### src/rtl/dec_pkg.sv
// Shared types, constants and helpers for the scanning one-hot decoder.
package dec_pkg;

  // Widest select supported; onehot() returns this many output bits.
  localparam int unsigned MaxN    = 6;
  localparam int unsigned MaxOuts = 2 ** MaxN;

  localparam logic MODE_DECODE = 1'b0;
  localparam logic MODE_SCAN   = 1'b1;

  typedef enum logic [1:0] {
    StIdle,
    StDec,
    StScan,
    StPause
  } state_e;

  // Caller truncates the result to its own output count.
  function automatic logic [MaxOuts-1:0] onehot(input logic [MaxN-1:0] idx);
    return MaxOuts'(1) << idx;
  endfunction

endpackage

### src/rtl/dec_prescaler.sv
// Dwell counter for scan mode: counts 0..div_i, then wraps and flags terminal count.
module dec_prescaler #(
  parameter int unsigned DIV_W = 8
) (
  input  logic             clk_i,
  input  logic             rst_i,
  input  logic             clr_i,
  input  logic             adv_i,
  input  logic [DIV_W-1:0] div_i,
  output logic             tc_o
);

  logic [DIV_W-1:0] cnt_q, cnt_d;

  // >= so that lowering div_i below the current count steps on the next cycle.
  assign tc_o = (cnt_q >= div_i);

  // Next count: clear wins, otherwise advance and wrap at terminal count; hold when idle.
  always_comb begin
    cnt_d = cnt_q;
    if (clr_i) begin
      cnt_d = '0;
    end else if (adv_i) begin
      cnt_d = tc_o ? '0 : cnt_q + DIV_W'(1);
    end
  end

  // Count register with synchronous reset.
  always_ff @(posedge clk_i) begin
    if (rst_i) begin
      cnt_q <= '0;
    end else begin
      cnt_q <= cnt_d;
    end
  end

endmodule

### src/rtl/dec_scan_n.sv
// Registered N-to-2^N one-hot decoder with dual enables and an auto-scan mode.
module dec_scan_n
  import dec_pkg::*;
#(
  parameter int unsigned N     = 2,
  parameter int unsigned DIV_W = 8
) (
  input  logic              CLK,
  input  logic              RST,
  input  logic              E1,
  input  logic              E0_L,
  input  logic              MODE,
  input  logic [N-1:0]      X,
  input  logic [DIV_W-1:0]  DIV,
  output logic [2**N-1:0]   Y,
  output logic [N-1:0]      IDX,
  output logic              VALID,
  output logic              WRAP
);

  localparam int unsigned    OUTS    = 2 ** N;
  localparam logic [N-1:0]   LastIdx = N'(OUTS - 1);

  state_e            state_q, state_d;
  logic [N-1:0]      idx_q, idx_d;
  logic [OUTS-1:0]   y_q, y_d;
  logic              valid_q, valid_d;
  logic              wrap_q, wrap_d;
  logic              en, scan_req, out_on;
  logic              pre_clr, pre_adv, pre_tc;

  assign en       = E1 & ~E0_L;
  assign scan_req = (MODE == MODE_SCAN);

  dec_prescaler #(
    .DIV_W (DIV_W)
  ) u_prescaler (
    .clk_i (CLK),
    .rst_i (RST),
    .clr_i (pre_clr),
    .adv_i (pre_adv),
    .div_i (DIV),
    .tc_o  (pre_tc)
  );

  // Next state, next index and next registered outputs.
  always_comb begin
    state_d = state_q;
    idx_d   = idx_q;
    wrap_d  = 1'b0;
    pre_clr = 1'b0;
    pre_adv = 1'b0;
    unique case (state_q)
      StIdle: begin
        if (en) begin
          idx_d   = X;
          state_d = scan_req ? StScan : StDec;
          pre_clr = scan_req;
        end
      end
      StDec: begin
        if (!en) begin
          state_d = StIdle;
        end else begin
          idx_d = X;
          if (scan_req) begin
            state_d = StScan;
            pre_clr = 1'b1;
          end
        end
      end
      StScan: begin
        // Every cycle spent showing an index counts toward its dwell, including
        // the cycle in which the enable drops, so a pause resumes with the remainder.
        pre_adv = 1'b1;
        if (pre_tc) idx_d = idx_q + N'(1);
        if (!en) begin
          state_d = StPause;
        end else if (!scan_req) begin
          state_d = StDec;
          idx_d   = X;
        end else begin
          wrap_d = pre_tc && (idx_q == LastIdx);
        end
      end
      StPause: begin
        if (en) begin
          if (scan_req) begin
            state_d = StScan;
          end else begin
            state_d = StDec;
            idx_d   = X;
          end
        end else if (!scan_req) begin
          state_d = StIdle;
        end
      end
      default: state_d = StIdle;
    endcase

    out_on  = (state_d == StDec) || (state_d == StScan);
    y_d     = out_on ? OUTS'(onehot(MaxN'(idx_d))) : '0;
    valid_d = out_on;
  end

  // State, index and output registers; reset overrides all inputs.
  always_ff @(posedge CLK) begin
    if (RST) begin
      state_q <= StIdle;
      idx_q   <= '0;
      y_q     <= '0;
      valid_q <= 1'b0;
      wrap_q  <= 1'b0;
    end else begin
      state_q <= state_d;
      idx_q   <= idx_d;
      y_q     <= y_d;
      valid_q <= valid_d;
      wrap_q  <= wrap_d;
    end
  end

  assign Y     = y_q;
  assign IDX   = idx_q;
  assign VALID = valid_q;
  assign WRAP  = wrap_q;

endmodule

### config.mk
export PLATFORM = ihp-sg13g2
export DESIGN_NAME = dec_scan_n
export DESIGN_NICKNAME = d
export VERILOG_FILES = /design/src/rtl/dec_pkg.sv /design/src/rtl/dec_prescaler.sv /design/src/rtl/dec_scan_n.sv
export SDC_FILE = /design/constraint.sdc
export NUM_CORES = 1
export LEC_CHECK = 0
export BUFFER_PORTS_ARGS = -buffer_cell sg13g2_buf_2
export CORE_ASPECT_RATIO = 0.9
export CORE_UTILIZATION = 35
export DETAILED_ROUTE_END_ITERATION = 8
export PLACE_DENSITY = 0.52
export SLEW_MARGIN = 20
export SYNTH_ARGS = -nofsm -noshare
export SYNTH_HDL_FRONTEND = slang
export SYNTH_SLANG_ARGS = --single-unit
### constraint.sdc
create_clock -name CLK -period 2 [get_ports CLK]
set_input_delay 0 -clock CLK [delete_from_list [all_inputs] [get_ports CLK]]
set_output_delay 0 -clock CLK [all_outputs]
set_load 0.02 [all_outputs]
After elaboration in Yosys (flattened, before gate mapping)
Index checks and enable logic that the tools add are counted.
Storage, ports and cells
  register bits: 18
  latch bits: 0
  bits in writable memories: 0
  memory bits (read-only): 0
  output and inout port bits: 8
  word-level logic and storage cells: 51
  memories: 0
Cells by class
  add/sub/neg operators: 2
  multiply operators: 0
  divide/modulo/power cells: 0
  $lt $le $gt $ge: 1
  equal/unequal tests: 6
  shifts and indexed selects: 1
  multiplexer cells: 22
  bitwise gates (word level): 6
  reductions and logical operators: 7
Operator list (count)
  two-way mux 2 bit: 14
  adder 8 x 1 -> 8 bit, second input constant: 1
  equality test 2 bit, second input constant: 4
  greater-or-equal comparator 8 bit: 1
  two-way mux 8 bit: 1
  case mux 2 bit (4 select lines): 1
  case mux 2 bit (3 select lines): 1
  OR reduction 2 bit: 3
  inverter 1 bit: 5
  equality test 2 x 1 -> 1 bit, second input constant: 2
  two-way mux 1 bit: 4
  OR reduction 4 bit: 1
  << shifter 1 x 2 -> 4 bit, first input constant: 1
  adder 2 x 1 -> 2 bit, second input constant: 1
  logical NOT 2 bit: 1
  case mux 1 bit (2 select lines): 1
  bitwise AND 1 bit: 1
  logical AND 1 bit: 1
  logical OR 1 bit: 1

Longest topological paths before layout
Gate-level depths: netlist (run 1).
  word-level depth: 8
  depth in mapped cells: 7

Hierarchy
A second synthesis (run 1) with hierarchy kept.
Unflattened totals
  cell total of the unflattened synthesis: 118
  area, all modules: 1859.8 um^2
By module, submodules not included
  dec_scan_n: instances 1, cells each 54, area an instance 938.0 um^2, seq. area each 489.9 um^2
  dec_prescaler: instances 1, cells each 64, area an instance 921.7 um^2, seq. area each 391.9 um^2

Worst setup path after synthesis (run 1)
OpenSTA, ideal clock, no wires.
  kind: register to register
  start point: register u_prescaler.cnt_q[2]
  end point: register y_q[1], in the netlist Y[1]
  setup time: 0.119 ns
  data arrival time: 1.153 ns
  data required time: 1.881 ns
  setup slack: 0.728 ns
  cell stages (with the launch flop): 7
  buffers on the path: 0
  period minus slack after synthesis: 1.272 ns
  cells stage by stage: dfrbpq_1 -> xor2_1 -> nor3_1 -> a221oi_1 -> o21ai_1 -> a221oi_1 -> and3_1
On the way
  cells in the longest elaborated chain, start to end: 6
Ends and longest elaborated chain
  start: declaration: line dec_prescaler.sv:13  | logic [DIV_W-1:0] cnt_q, cnt_d;
  start signal: assignment: line dec_prescaler.sv:33  | cnt_q <= cnt_d;
  greater-or-equal comparator 8 bit *: line dec_prescaler.sv:16  | assign tc_o = (cnt_q >= div_i);
  two-way mux 2 bit *: line dec_scan_n.sv:76  | if (pre_tc) idx_d = idx_q + N'(1);
  two-way mux 2 bit: line dec_scan_n.sv:79  | end else if (!scan_req) begin
  two-way mux 2 bit *: line dec_scan_n.sv:77  | if (!en) begin
  case mux 2 bit (3 select lines) *: line dec_scan_n.sv:53  | unique case (state_q)
  << shifter 1 x 2 -> 4 bit *: line dec_pkg.sv:20  | return MaxOuts'(1) << idx;
  end signal: assignment: line dec_scan_n.sv:117  | y_q <= y_d;
  end: declaration: line dec_scan_n.sv:26  | logic [OUTS-1:0] y_q, y_d;
Mark *: on every way between the ends. The rest lies on a longest branch, timed or not.
A chain may end at the register's enable or synchronous reset.

Worst setup path in the final report (run 1)
Ends and elaborated chain as after synthesis.

==> results of run 1 <==
[sequential cells by signal, summed over array words and instances (netlist names)]
register           cells
VALID                  1
IDX                    2
u_prescaler.cnt_q      8
Y                      4
WRAP                   1
state_q                2
[cell type report]
type,count,area [sq um]
tie cells,18,131
multi-input cells,97,1010
flip-flops and latches,18,882
repair buffers,25,230
inverters,7,38.1
clock buffers,5,72.6
fillers,347,2950
clock inverters,2,10.9
[synthesized netlist by cell type]
| library cell | count | area, sq um |
|---|---|---|
| tiehi | 1 | 7.26 |
| dfrbpq_1 | 18 | 882 |
| mux2_1 | 2 | 36.3 |
| nor2b_2 | 3 | 38.1 |
| buf_1 | 1 | 7.26 |
| and2_1 | 6 | 54.4 |
| xor2_1 | 6 | 87.1 |
| and3_1 | 1 | 12.7 |
| and4_1 | 2 | 29.0 |
| or3_1 | 1 | 12.7 |
| nor2b_1 | 7 | 63.5 |
| a221oi_1 | 3 | 43.5 |
| nand2b_1 | 14 | 127 |
| a21o_1 | 2 | 25.4 |
| nand2_1 | 5 | 36.3 |
| a21oi_1 | 5 | 45.4 |
| o21ai_1 | 5 | 45.4 |
| nand3b_1 | 2 | 25.4 |
| nor2_1 | 13 | 94.3 |
| xnor2_1 | 3 | 43.5 |
| or2_1 | 1 | 9.07 |
| a22oi_1 | 1 | 10.8 |
| nand4_1 | 1 | 10.9 |
| inv_1 | 7 | 38.1 |
| nand3_1 | 4 | 36.3 |
| nor3_1 | 7 | 63.5 |
| mux2_2 | 3 | 59.9 |
[worst min-delay path by stage]
stage,slack (ps),end,cells after the start
after floorplan,50,state_q[0]$_SDFF_PP0_,1
after global placement,170,state_q[0]$_SDFF_PP0_,2
after detailed placement,170,IDX[0]$_SDFF_PP0_,2
after CTS,2,state_q[1]$_SDFF_PP0_,3
after global routing,7,state_q[1]$_SDFF_PP0_,3
final,8,state_q[1]$_SDFF_PP0_,3
[logic make-up (layout without fill, tap and decap cells)]
group	count (synthesis)	after routing	synth area share, %
DFF	18	18	45.3
other	1	18	0.373
xor gates and xnor gates	9	9	6.72
and+or+nand+nor	67	67	31.5
muxes	5	5	4.94
AOI/OAI and AO/OA	16	16	8.77
buffers and inverters	8	39	2.33
[worst max-delay path, stage by stage (launching register included)]
cell and delay (ps):
dfrbpq_1 220, xor2_1 120, nor3_1 50, a221oi_1 210
o21ai_1 200, a221oi_1 310, and3_1 180
[power breakdown]
| part | internal [uW] | switching, uW |
|---|---|---|
| clock network | 94.9 | 87.4 |
| registers | 498 | 7.08 |
| logic | 36.7 | 36.6 |
| total | 629 | 131 |
[per-stage QoR]
step                      util (%)  hold slack (ps)
final                         44.6             8.13
after global routing          44.6             7.22
after CTS                     44.6             1.52
after detailed placement      42.7              173
after global placement        42.7              172
after floorplan                  -             52.7
[routing by layer]
| metal | track usage, % | up-vias |
|---|---|---|
| Metal5 | 0 | - |
| Metal3 | 7.00 | 6 |
| Metal4 | 0 | 0 |
| Metal2 | 10.1 | 377 |
| Metal1 | - | 512 |
==> results_dict.tcl, run 1 <==
set metrics [dict create \
    result_of_the_run "completed" \
    placedInstanceArea_sq_mm 0.00228 \
    synth-warning-count 1 \
    cts.reportedPaths.clkPinSlew_ps 50 \
    numCtsBuffers 5 \
    portBuffers 22 \
    worst_skew_pair.late_latency_ps 190 \
    track_usage_pct 4.19 \
    gp_congestion 0.472 \
    cp_max_fo 5 \
    wl_metal2_mm 1.86 \
    cts_tree "built" \
    drcViolationCount 0 \
    postSynthRegisterBits 18 \
    p_leak_uw 0.189 \
    synth.lib_cells_used.distinct 27 \
    ctsHtreeMaxLevel 2 \
    grt_pass1_vias 935 \
    critPathArrivalTime_ps 1490 \
    detailedPlacementHpwl_mm 2.64 \
    dr.max_layer_used "Metal4" \
    well_tap_count 0 \
    placed_cells_incl_taps 164 \
    cp_startpoint "u_prescaler.cnt_q[2]$_SDFFE_PP0P_" \
    max-vdd-ir-drop_mv 3.79 \
    layout-drive-gt1-share_pct 19.2 \
    finalWorstSetupSlack_ps 576 \
    post_drt_via_cell_ratio 5.20 \
    hold_removal_path_class "input pin to flip-flop" \
    place_ws_ps 597 \
    rsz0062_at_grt "false" \
    drt_pre_antenna_iters 4 \
    clock.fmax_mhz 702 \
    timing.hold.worst.start "MODE" \
    antenna_cells 0 \
    finalSetupViolations 0 \
    post_route_ant_nets 0 \
    clock-root-buffer "buf_4" \
    avgSynthCellArea_sq_um 15.7 \
    relSlewSlack_pct 89.1 \
    fanout_violations 0 \
    tritoncts_num_sinks 18 \
    fin_worst_skew_ps 8.26 \
    power_per_cell_area_mw_per_mm2 320 \
    crit_end "Y[1]$_SDFF_PP0_" \
    detail_route.wl_per_cell_um 19.5 \
    flow.area_growth_from_synthesis_pct 22.1 \
    syn-instance-count 124 \
    final_min_period_over_clock_period_pct 71.2 \
    clock_tree.buffer_depth 2 \
    totalWireLength_mm 3.36 \
    layout_commonest_cell "buf_2" \
    reg2reg_depth 6 \
    final-instance-count-excl-fill 172 \
    crit_path_end_kind "flip-flop" \
    tightestPinTransition_ps 274 \
    grt_max_degree 9 \
    rr_endpoint "Y[1]$_SDFF_PP0_" \
    final_max_slew_viol_count 0 \
    grt_pass1_wl_mm 5.35 \
    metal3RoutedLength_mm 1.47 \
    finish.net_count 187 \
    rrSetupSlack_ps 580 \
    timing.max_cap.violations 0 \
    final_area_sq_mm 0.00238 \
    synth.yosys.seq_area_share_pct 45.3 \
    layout.cells.most_common_list "buf_2, dfrbpq_1, tiehi" \
    die_width_um 114 \
    die_height_um 106 \
    post-layout-total-power_uw 760 \
    drt-initial-drc-count 31 \
    postCtsSetupRepairBufs 0 \
    dr_wl_metal4_um 27 \
    floorplan.rows 18 \
    grt_antenna_before_repair 0 \
    effective_utilization_at_floorplan_pct 36.5 \
    postCtsHoldBufs 1 \
    mappedNetlistArea_sq_mm 0.00195 \
    fp.coreArea_sq_mm 0.00532 \
    worst-setup-path-type "flip-flop to flip-flop" \
    finalCriticalPeriod_ps 1420 \
    timing_hold_violations_final 0 \
    post_cts_resize_count 0 \
    num_io_pins 23 \
    regToRegStartpoint "u_prescaler.cnt_q[2]$_SDFFE_PP0P_" \
    worst_setup_path_start_kind "flip-flop" \
    dr_total_vias 895 \
    tns_ps 0 \
    fp.dieArea_sq_mm 0.0120 \
    worstPathRequired_ps 2070 \
    gr-total-overflow 0 \
]
(Power assumes the default switching activity.)
==> run 2, diff against run 1 <==
- PLACE_DENSITY: 0.52 -> 0.54
- clock period: 2 -> 1.3 ns (I/O delays scaled with it)
==> results_dict.tcl, run 2 (synthesized netlist as in run 1, its figures left out) <==
set metrics [dict create \
    num_io_pins 23 \
    drt-initial-drc-count 28 \
    number_of_flip_flops_in_the_largest_register 8 \
    tightestPinTransition_ps 175 \
    grt_use_metal3_pct 6.63 \
    dr_wl_metal4_um 37 \
    internal-power_uw 976 \
    critPathArrivalTime_ps 1280 \
    ctsHtreeMaxLevel 2 \
    hold_removal_path_class "input pin to flip-flop" \
    grt_max_degree 8 \
    fin_worst_skew_ps 5.46 \
    post_route_ant_nets 0 \
    power_frac_comb_pct 10.8 \
    post_drt_via_cell_ratio 5.14 \
    worst_setup_path_start_kind "flip-flop" \
    regToRegStartpoint "u_prescaler.cnt_q[7]$_SDFFE_PP0P_" \
    final.fill_count 354 \
    effective_utilization_at_floorplan_pct 36.5 \
    power.net_switching_uw 195 \
    fanout_violations 0 \
    floorplan.rows 18 \
    grt_pass1_vias 961 \
    fp.coreArea_sq_mm 0.00532 \
    rrSetupSlack_ps 90 \
    gr-total-overflow 0 \
    p_leak_uw 0.183 \
    tns_ps 0 \
    portBuffers 22 \
    fp.dieArea_sq_mm 0.0120 \
    timing_hold_violations_final 0 \
    detailedPlacementHpwl_mm 2.77 \
    whs_endpoint "state_q[0]$_SDFF_PP0_" \
    detail_route.wl_per_cell_um 18.9 \
    die_width_um 114 \
    reg2reg_depth 7 \
    numCtsBuffers 5 \
    grt_antenna_before_repair 0 \
    worstPathRequired_ps 1370 \
    worst_skew_pair.late_latency_ps 190 \
    grt_pass1_wl_mm 5.55 \
    rr_endpoint "Y[1]$_SDFF_PP0_" \
    cp_max_fo 4 \
    power_frac_clock_pct 23.1 \
    relSlewSlack_pct 93.0 \
    switching_share_pct 16.7 \
    critical_path.cell_chain "nand2b_1 > and4_1 > nand2_1 > o21ai_1 > buf_2 > mux2_2 > and3_1" \
    worst_hold_path.num_cells 4 \
    antenna_cells 0 \
    dr_total_vias 936 \
    critical_path.slowest_cell "dfrbpq_2" \
    well_tap_count 0 \
    totalWireLength_mm 3.45 \
    worst-setup-path-type "flip-flop to flip-flop" \
    tritoncts_num_sinks 18 \
    result_of_the_run "completed" \
    largest-register "u_prescaler.cnt_q" \
    gp_congestion 0.485 \
    layout-drive-gt1-share_pct 22.5 \
    cts_tree "built" \
    finish.net_count 197 \
    timing.max_cap.violations 0 \
    layout_commonest_cell "buf_2" \
    max-vdd-ir-drop_mv 2.93 \
    clock_tree.buffer_depth 2 \
    flow.area_growth_from_synthesis_pct 27.3 \
    finalSetupViolations 0 \
    track_usage_pct 4.39 \
    final_min_period_over_clock_period_pct 92.9 \
    die_height_um 106 \
    power_per_cell_area_mw_per_mm2 473 \
    post-layout-total-power_uw 1170 \
    clock.fmax_mhz 828 \
    clock-root-buffer "buf_4" \
    cts.reportedPaths.clkPinSlew_ps 40 \
    wl_metal2_mm 2.00 \
    globalRoutemetal2Util_pct 11.5 \
    crit_path_end_kind "flip-flop" \
    max_stage_delay_ps 210 \
    drt_pre_antenna_iters 4 \
    grt_use_metal4_pct 0 \
    layout.cells.most_common_list "buf_2, tiehi, dfrbpq_1, nand2b_1, nor2_1" \
    gr-max-usage-layer "Metal2" \
    metal3RoutedLength_mm 1.41 \
    drcViolationCount 0 \
    power.share.sequential_pct 66.2 \
    finalCriticalPeriod_ps 1210 \
    rsz0062_at_grt "false" \
    final_max_slew_viol_count 0 \
    timing.hold.worst.start "E0_L" \
]
## run 2: layer usage
layer	vias up	part of all wire (%)
Metal1	533	-
Metal2	393	58
Metal3	10	41
Metal4	0	1.1
Metal5	-	0
## run 2: timing repair
action                                  in CTS  in global routing
hold endpoints to repair                     5                  0
resized for setup                            0                  7
endpoints found under the setup margin       0                  7
setup buffers                                0                  2
hold buffers                                 2                  0
## run 2: critical path, delay by kind of cell (launching register included)
family,cells,cell delay [ps]
compound gates,1,140
buf+inv,1,130
flops,1,210
mux,1,190
simple gates,4,440
## run 2: cell type report
class	instances	area, sq um	area share [%]
tie	18	131	5.27
timing repair buffer	35	318	12.8
inverter	7	38.1	1.54
sequential	18	889	35.9
clock buffer	5	72.6	2.93
multi-input combinational	97	1020	41.1
clock inverter	2	10.9	0.440
## run 2: power by group through the flow
| stage | sequential, uW | combinational, uW | clock (uW) |
|---|---|---|---|
| after global placement | 782 | 115 | 0 |
| after global routing | 775 | 140 | 312 |
| after CTS | 774 | 122 | 283 |
| final | 775 | 126 | 270 |
| after detailed placement | 783 | 118 | 0 |
| after floorplan | 787 | 68.9 | 0 |
## run 2: worst max-delay path by stage
stage	from	to	slack [ps]	depth (start not counted)
final	u_prescaler.cnt_q[7]$_SDFFE_PP0P_	Y[1]$_SDFF_PP0_	90	7
after global routing	u_prescaler.cnt_q[3]$_SDFFE_PP0P_	u_prescaler.cnt_q[2]$_SDFFE_PP0P_	3	7
after CTS	u_prescaler.cnt_q[5]$_SDFFE_PP0P_	Y[1]$_SDFF_PP0_	20	6
after detailed placement	u_prescaler.cnt_q[5]$_SDFFE_PP0P_	Y[0]$_SDFF_PP0_	30	7
after global placement	u_prescaler.cnt_q[5]$_SDFFE_PP0P_	Y[0]$_SDFF_PP0_	70	7
after floorplan	u_prescaler.cnt_q[2]$_SDFFE_PP0P_	Y[1]$_SDFF_PP0_	30	6
## run 2: per-stage QoR
step	hold WS [ps]	std cells	instance area, sq um	util, %	setup slack, ps
4_1_cts	65.8	180	2440	45.9	19.3
3_5_place_dp	174	171	2330	43.7	33.9
3_3_place_gp	176	171	2330	43.7	72.8
2_1_floorplan	52.7	141	2070	-	28.0
5_1_grt	68.2	182	2480	46.5	2.96
6_report	74.9	182	2480	46.5	91.8
==> run 3, diff against run 2 <==
- GPL_TIMING_DRIVEN: unset -> 0
- SYNTH_HIERARCHICAL: unset -> 1
==> results_dict.tcl, run 3 <==
set metrics [dict create \
    die_width_um 112 \
    gr-total-overflow 0 \
    floorplan.rows 17 \
    fin_worst_skew_ps 5.10 \
    yosys.area.top_type_share_pct 47.4 \
    avgSynthCellArea_sq_um 15.8 \
    max-vdd-ir-drop_mv 1.83 \
    finalSetupViolations 6 \
    crit_path_end_kind "flip-flop" \
    synth_top_cells_by_count "dfrbpq_1, nor2_1, nand2_1" \
    drcViolationCount 0 \
    numCtsBuffers 5 \
    die_height_um 104 \
    power_per_cell_area_mw_per_mm2 478 \
    synth_most_common_cell "dfrbpq_1" \
    well_tap_count 0 \
    hold_removal_path_class "input pin to flip-flop" \
    grt_max_degree 9 \
    critPathArrivalTime_ps 1580 \
    post-layout-total-power_uw 1180 \
    placedInstanceArea_sq_mm 0.00219 \
    dr_total_vias 931 \
    clock_tree.buffer_depth 2 \
    mappedNetlistArea_sq_mm 0.00186 \
    cts.reportedPaths.clkPinSlew_ps 40 \
    effective_utilization_at_floorplan_pct 37.9 \
    tritoncts_num_sinks 18 \
    number_of_flip_flops_in_the_largest_register 8 \
    final_min_period_over_clock_period_pct 116 \
    ctsHtreeMaxLevel 2 \
    portBuffers 22 \
    worst-setup-path-type "flip-flop to flip-flop" \
    post_drt_via_cell_ratio 5.32 \
    syn-instance-count 118 \
    rrSetupSlack_ps -210 \
    result_of_the_run "finished with violations" \
    regToRegStartpoint "u_prescaler/cnt_q[0]$_SDFFE_PP0P_" \
    totalWireLength_mm 3.27 \
    num_io_pins 23 \
    finalWorstSetupSlack_ps -213 \
    final_max_slew_viol_count 0 \
    gp_congestion 0.504 \
    cts_tree "built" \
    p_leak_uw 0.164 \
    grt_pass1_wl_mm 5.45 \
    crit_end "Y[2]$_SDFF_PP0_" \
    worst_skew_pair.late_latency_ps 190 \
    grt_pass1_vias 985 \
    synth_top_cells_by_area "dfrbpq_1, nor2_1, xnor2_1" \
    drt-initial-drc-count 53 \
    rr_endpoint "Y[2]$_SDFF_PP0_" \
    finish.net_count 190 \
    cp_max_fo 5 \
    synth.yosys.seq_area_share_pct 47.4 \
    postSynthRegisterBits 18 \
    layout_commonest_cell "buf_2" \
    tightestPinTransition_ps 233 \
    clock-root-buffer "buf_4" \
    timing_hold_violations_final 0 \
    fp.dieArea_sq_mm 0.0116 \
    track_usage_pct 4.29 \
    synth.lib_cells_used.distinct 28 \
    fp.coreArea_sq_mm 0.00490 \
    finalCriticalPeriod_ps 1510 \
    largest-register "u_prescaler/cnt_q" \
    synth_area_leader_cell "dfrbpq_1" \
    drt_pre_antenna_iters 4 \
    relSlewSlack_pct 90.7 \
    layout.cells.most_common_list "buf_2, tiehi, dfrbpq_1" \
    worstPathRequired_ps 1360 \
    synth-warning-count 4 \
    flow.area_growth_from_synthesis_pct 32.3 \
    post_route_ant_nets 0 \
    final_area_sq_mm 0.00246 \
    timing.max_cap.violations 0 \
    cp_startpoint "u_prescaler/cnt_q[0]$_SDFFE_PP0P_" \
    postSynth.topFlopCell "dfrbpq_1" \
    detailedPlacementHpwl_mm 2.45 \
    grt_antenna_before_repair 0 \
    reg2reg_depth 10 \
    rsz0062_at_grt "true" \
    antenna_cells 0 \
    detail_route.wl_per_cell_um 18.7 \
    clock.fmax_mhz 661 \
    failed_checks "setup timing" \
    layout-drive-gt1-share_pct 30.9 \
    fanout_violations 0 \
    worst_setup_path_start_kind "flip-flop" \
]
==> run 3: stage by stage <==
step | utilization [%] | hold WS [ps] | instances | TNS [ps] | setup slack (ps)
global placement | 44.4 | 206 | 156 | -1840 | -342
floorplan | - | 52.7 | 134 | -451 | -142
CTS | 49.6 | 4.22 | 177 | -1480 | -225
finish | 50.2 | 15.3 | 175 | -1110 | -213
detailed placement | 44.7 | 132 | 158 | -1790 | -333
global route | 50.2 | 0.925 | 175 | -2510 | -388
==> run 3: what timing repair did <==
action / in CTS / in global routing
setup endpoints to repair: 9 / 15
gates cloned: 0 / 0
gates resized for setup: 9 / 8
hold buffers: 1 / 0
setup buffers: 67 / 1
pin swaps: 13 / 9
endpoints found under the hold margin: 2 / 0
==> run 3: worst min path at each step <==
| stage | from | endpoint | slack, ps | depth (start not counted) |
|---|---|---|---|---|
| global placement | RST | state_q[0]$_SDFF_PP0_ | 210 | 2 |
| CTS | MODE | WRAP$_SDFF_PP0_ | 4 | 3 |
| global route | MODE | WRAP$_SDFF_PP0_ | 0.9 | 3 |
| floorplan | RST | state_q[0]$_SDFF_PP0_ | 50 | 1 |
| detailed placement | RST | IDX[1]$_SDFF_PP0_ | 130 | 2 |
| finish | MODE | WRAP$_SDFF_PP0_ | 20 | 3 |
==> run 3: kinds of logic after synthesis <==
kind of cell | synth area share (%)
and+or+nand+nor | 30.0
AOI/OAI and AO/OA | 10.4
DFF | 47.4
buffers and inverters | 4.20
xor gates and xnor gates | 6.24
other | 0.780
muxes | 0.976
==> run 3: area by class of cell <==
| class | instances | area [sq um] |
|---|---|---|
| multi-input cells | 88 | 943 |
| repair buffers | 34 | 336 |
| clock inverters | 2 | 10.9 |
| inverters | 9 | 65.3 |
| plain buffers | 1 | 14.5 |
| flip-flops and latches | 18 | 887 |
| clock buffers | 5 | 72.6 |
| fillers | 298 | 2440 |
| tie cells | 18 | 131 |
==> run 3: layer usage <==
layer,vias up,GRT usage [%],routed length [um]
Metal1,513,-,-
Metal2,400,10.8,1690
Metal3,18,6.87,1490
Metal4,0,0,83
Metal5,-,0,0
==> run 3: power breakdown <==
group	switching, uW	internal [uW]
clock network	136	146
logic	62.2	52.0
registers	10.0	769
total	208	967
==> run 3: critical path: stages (launching register included) <==
cell and delay (ps):
dfrbpq_2 190, nand2b_1 90, a221oi_1 140, a221oi_1 110
o21ai_1 150, inv_1 70, nor2b_2 100, xnor2_1 70
a21oi_1 80, o21ai_1 220, and3_1 170
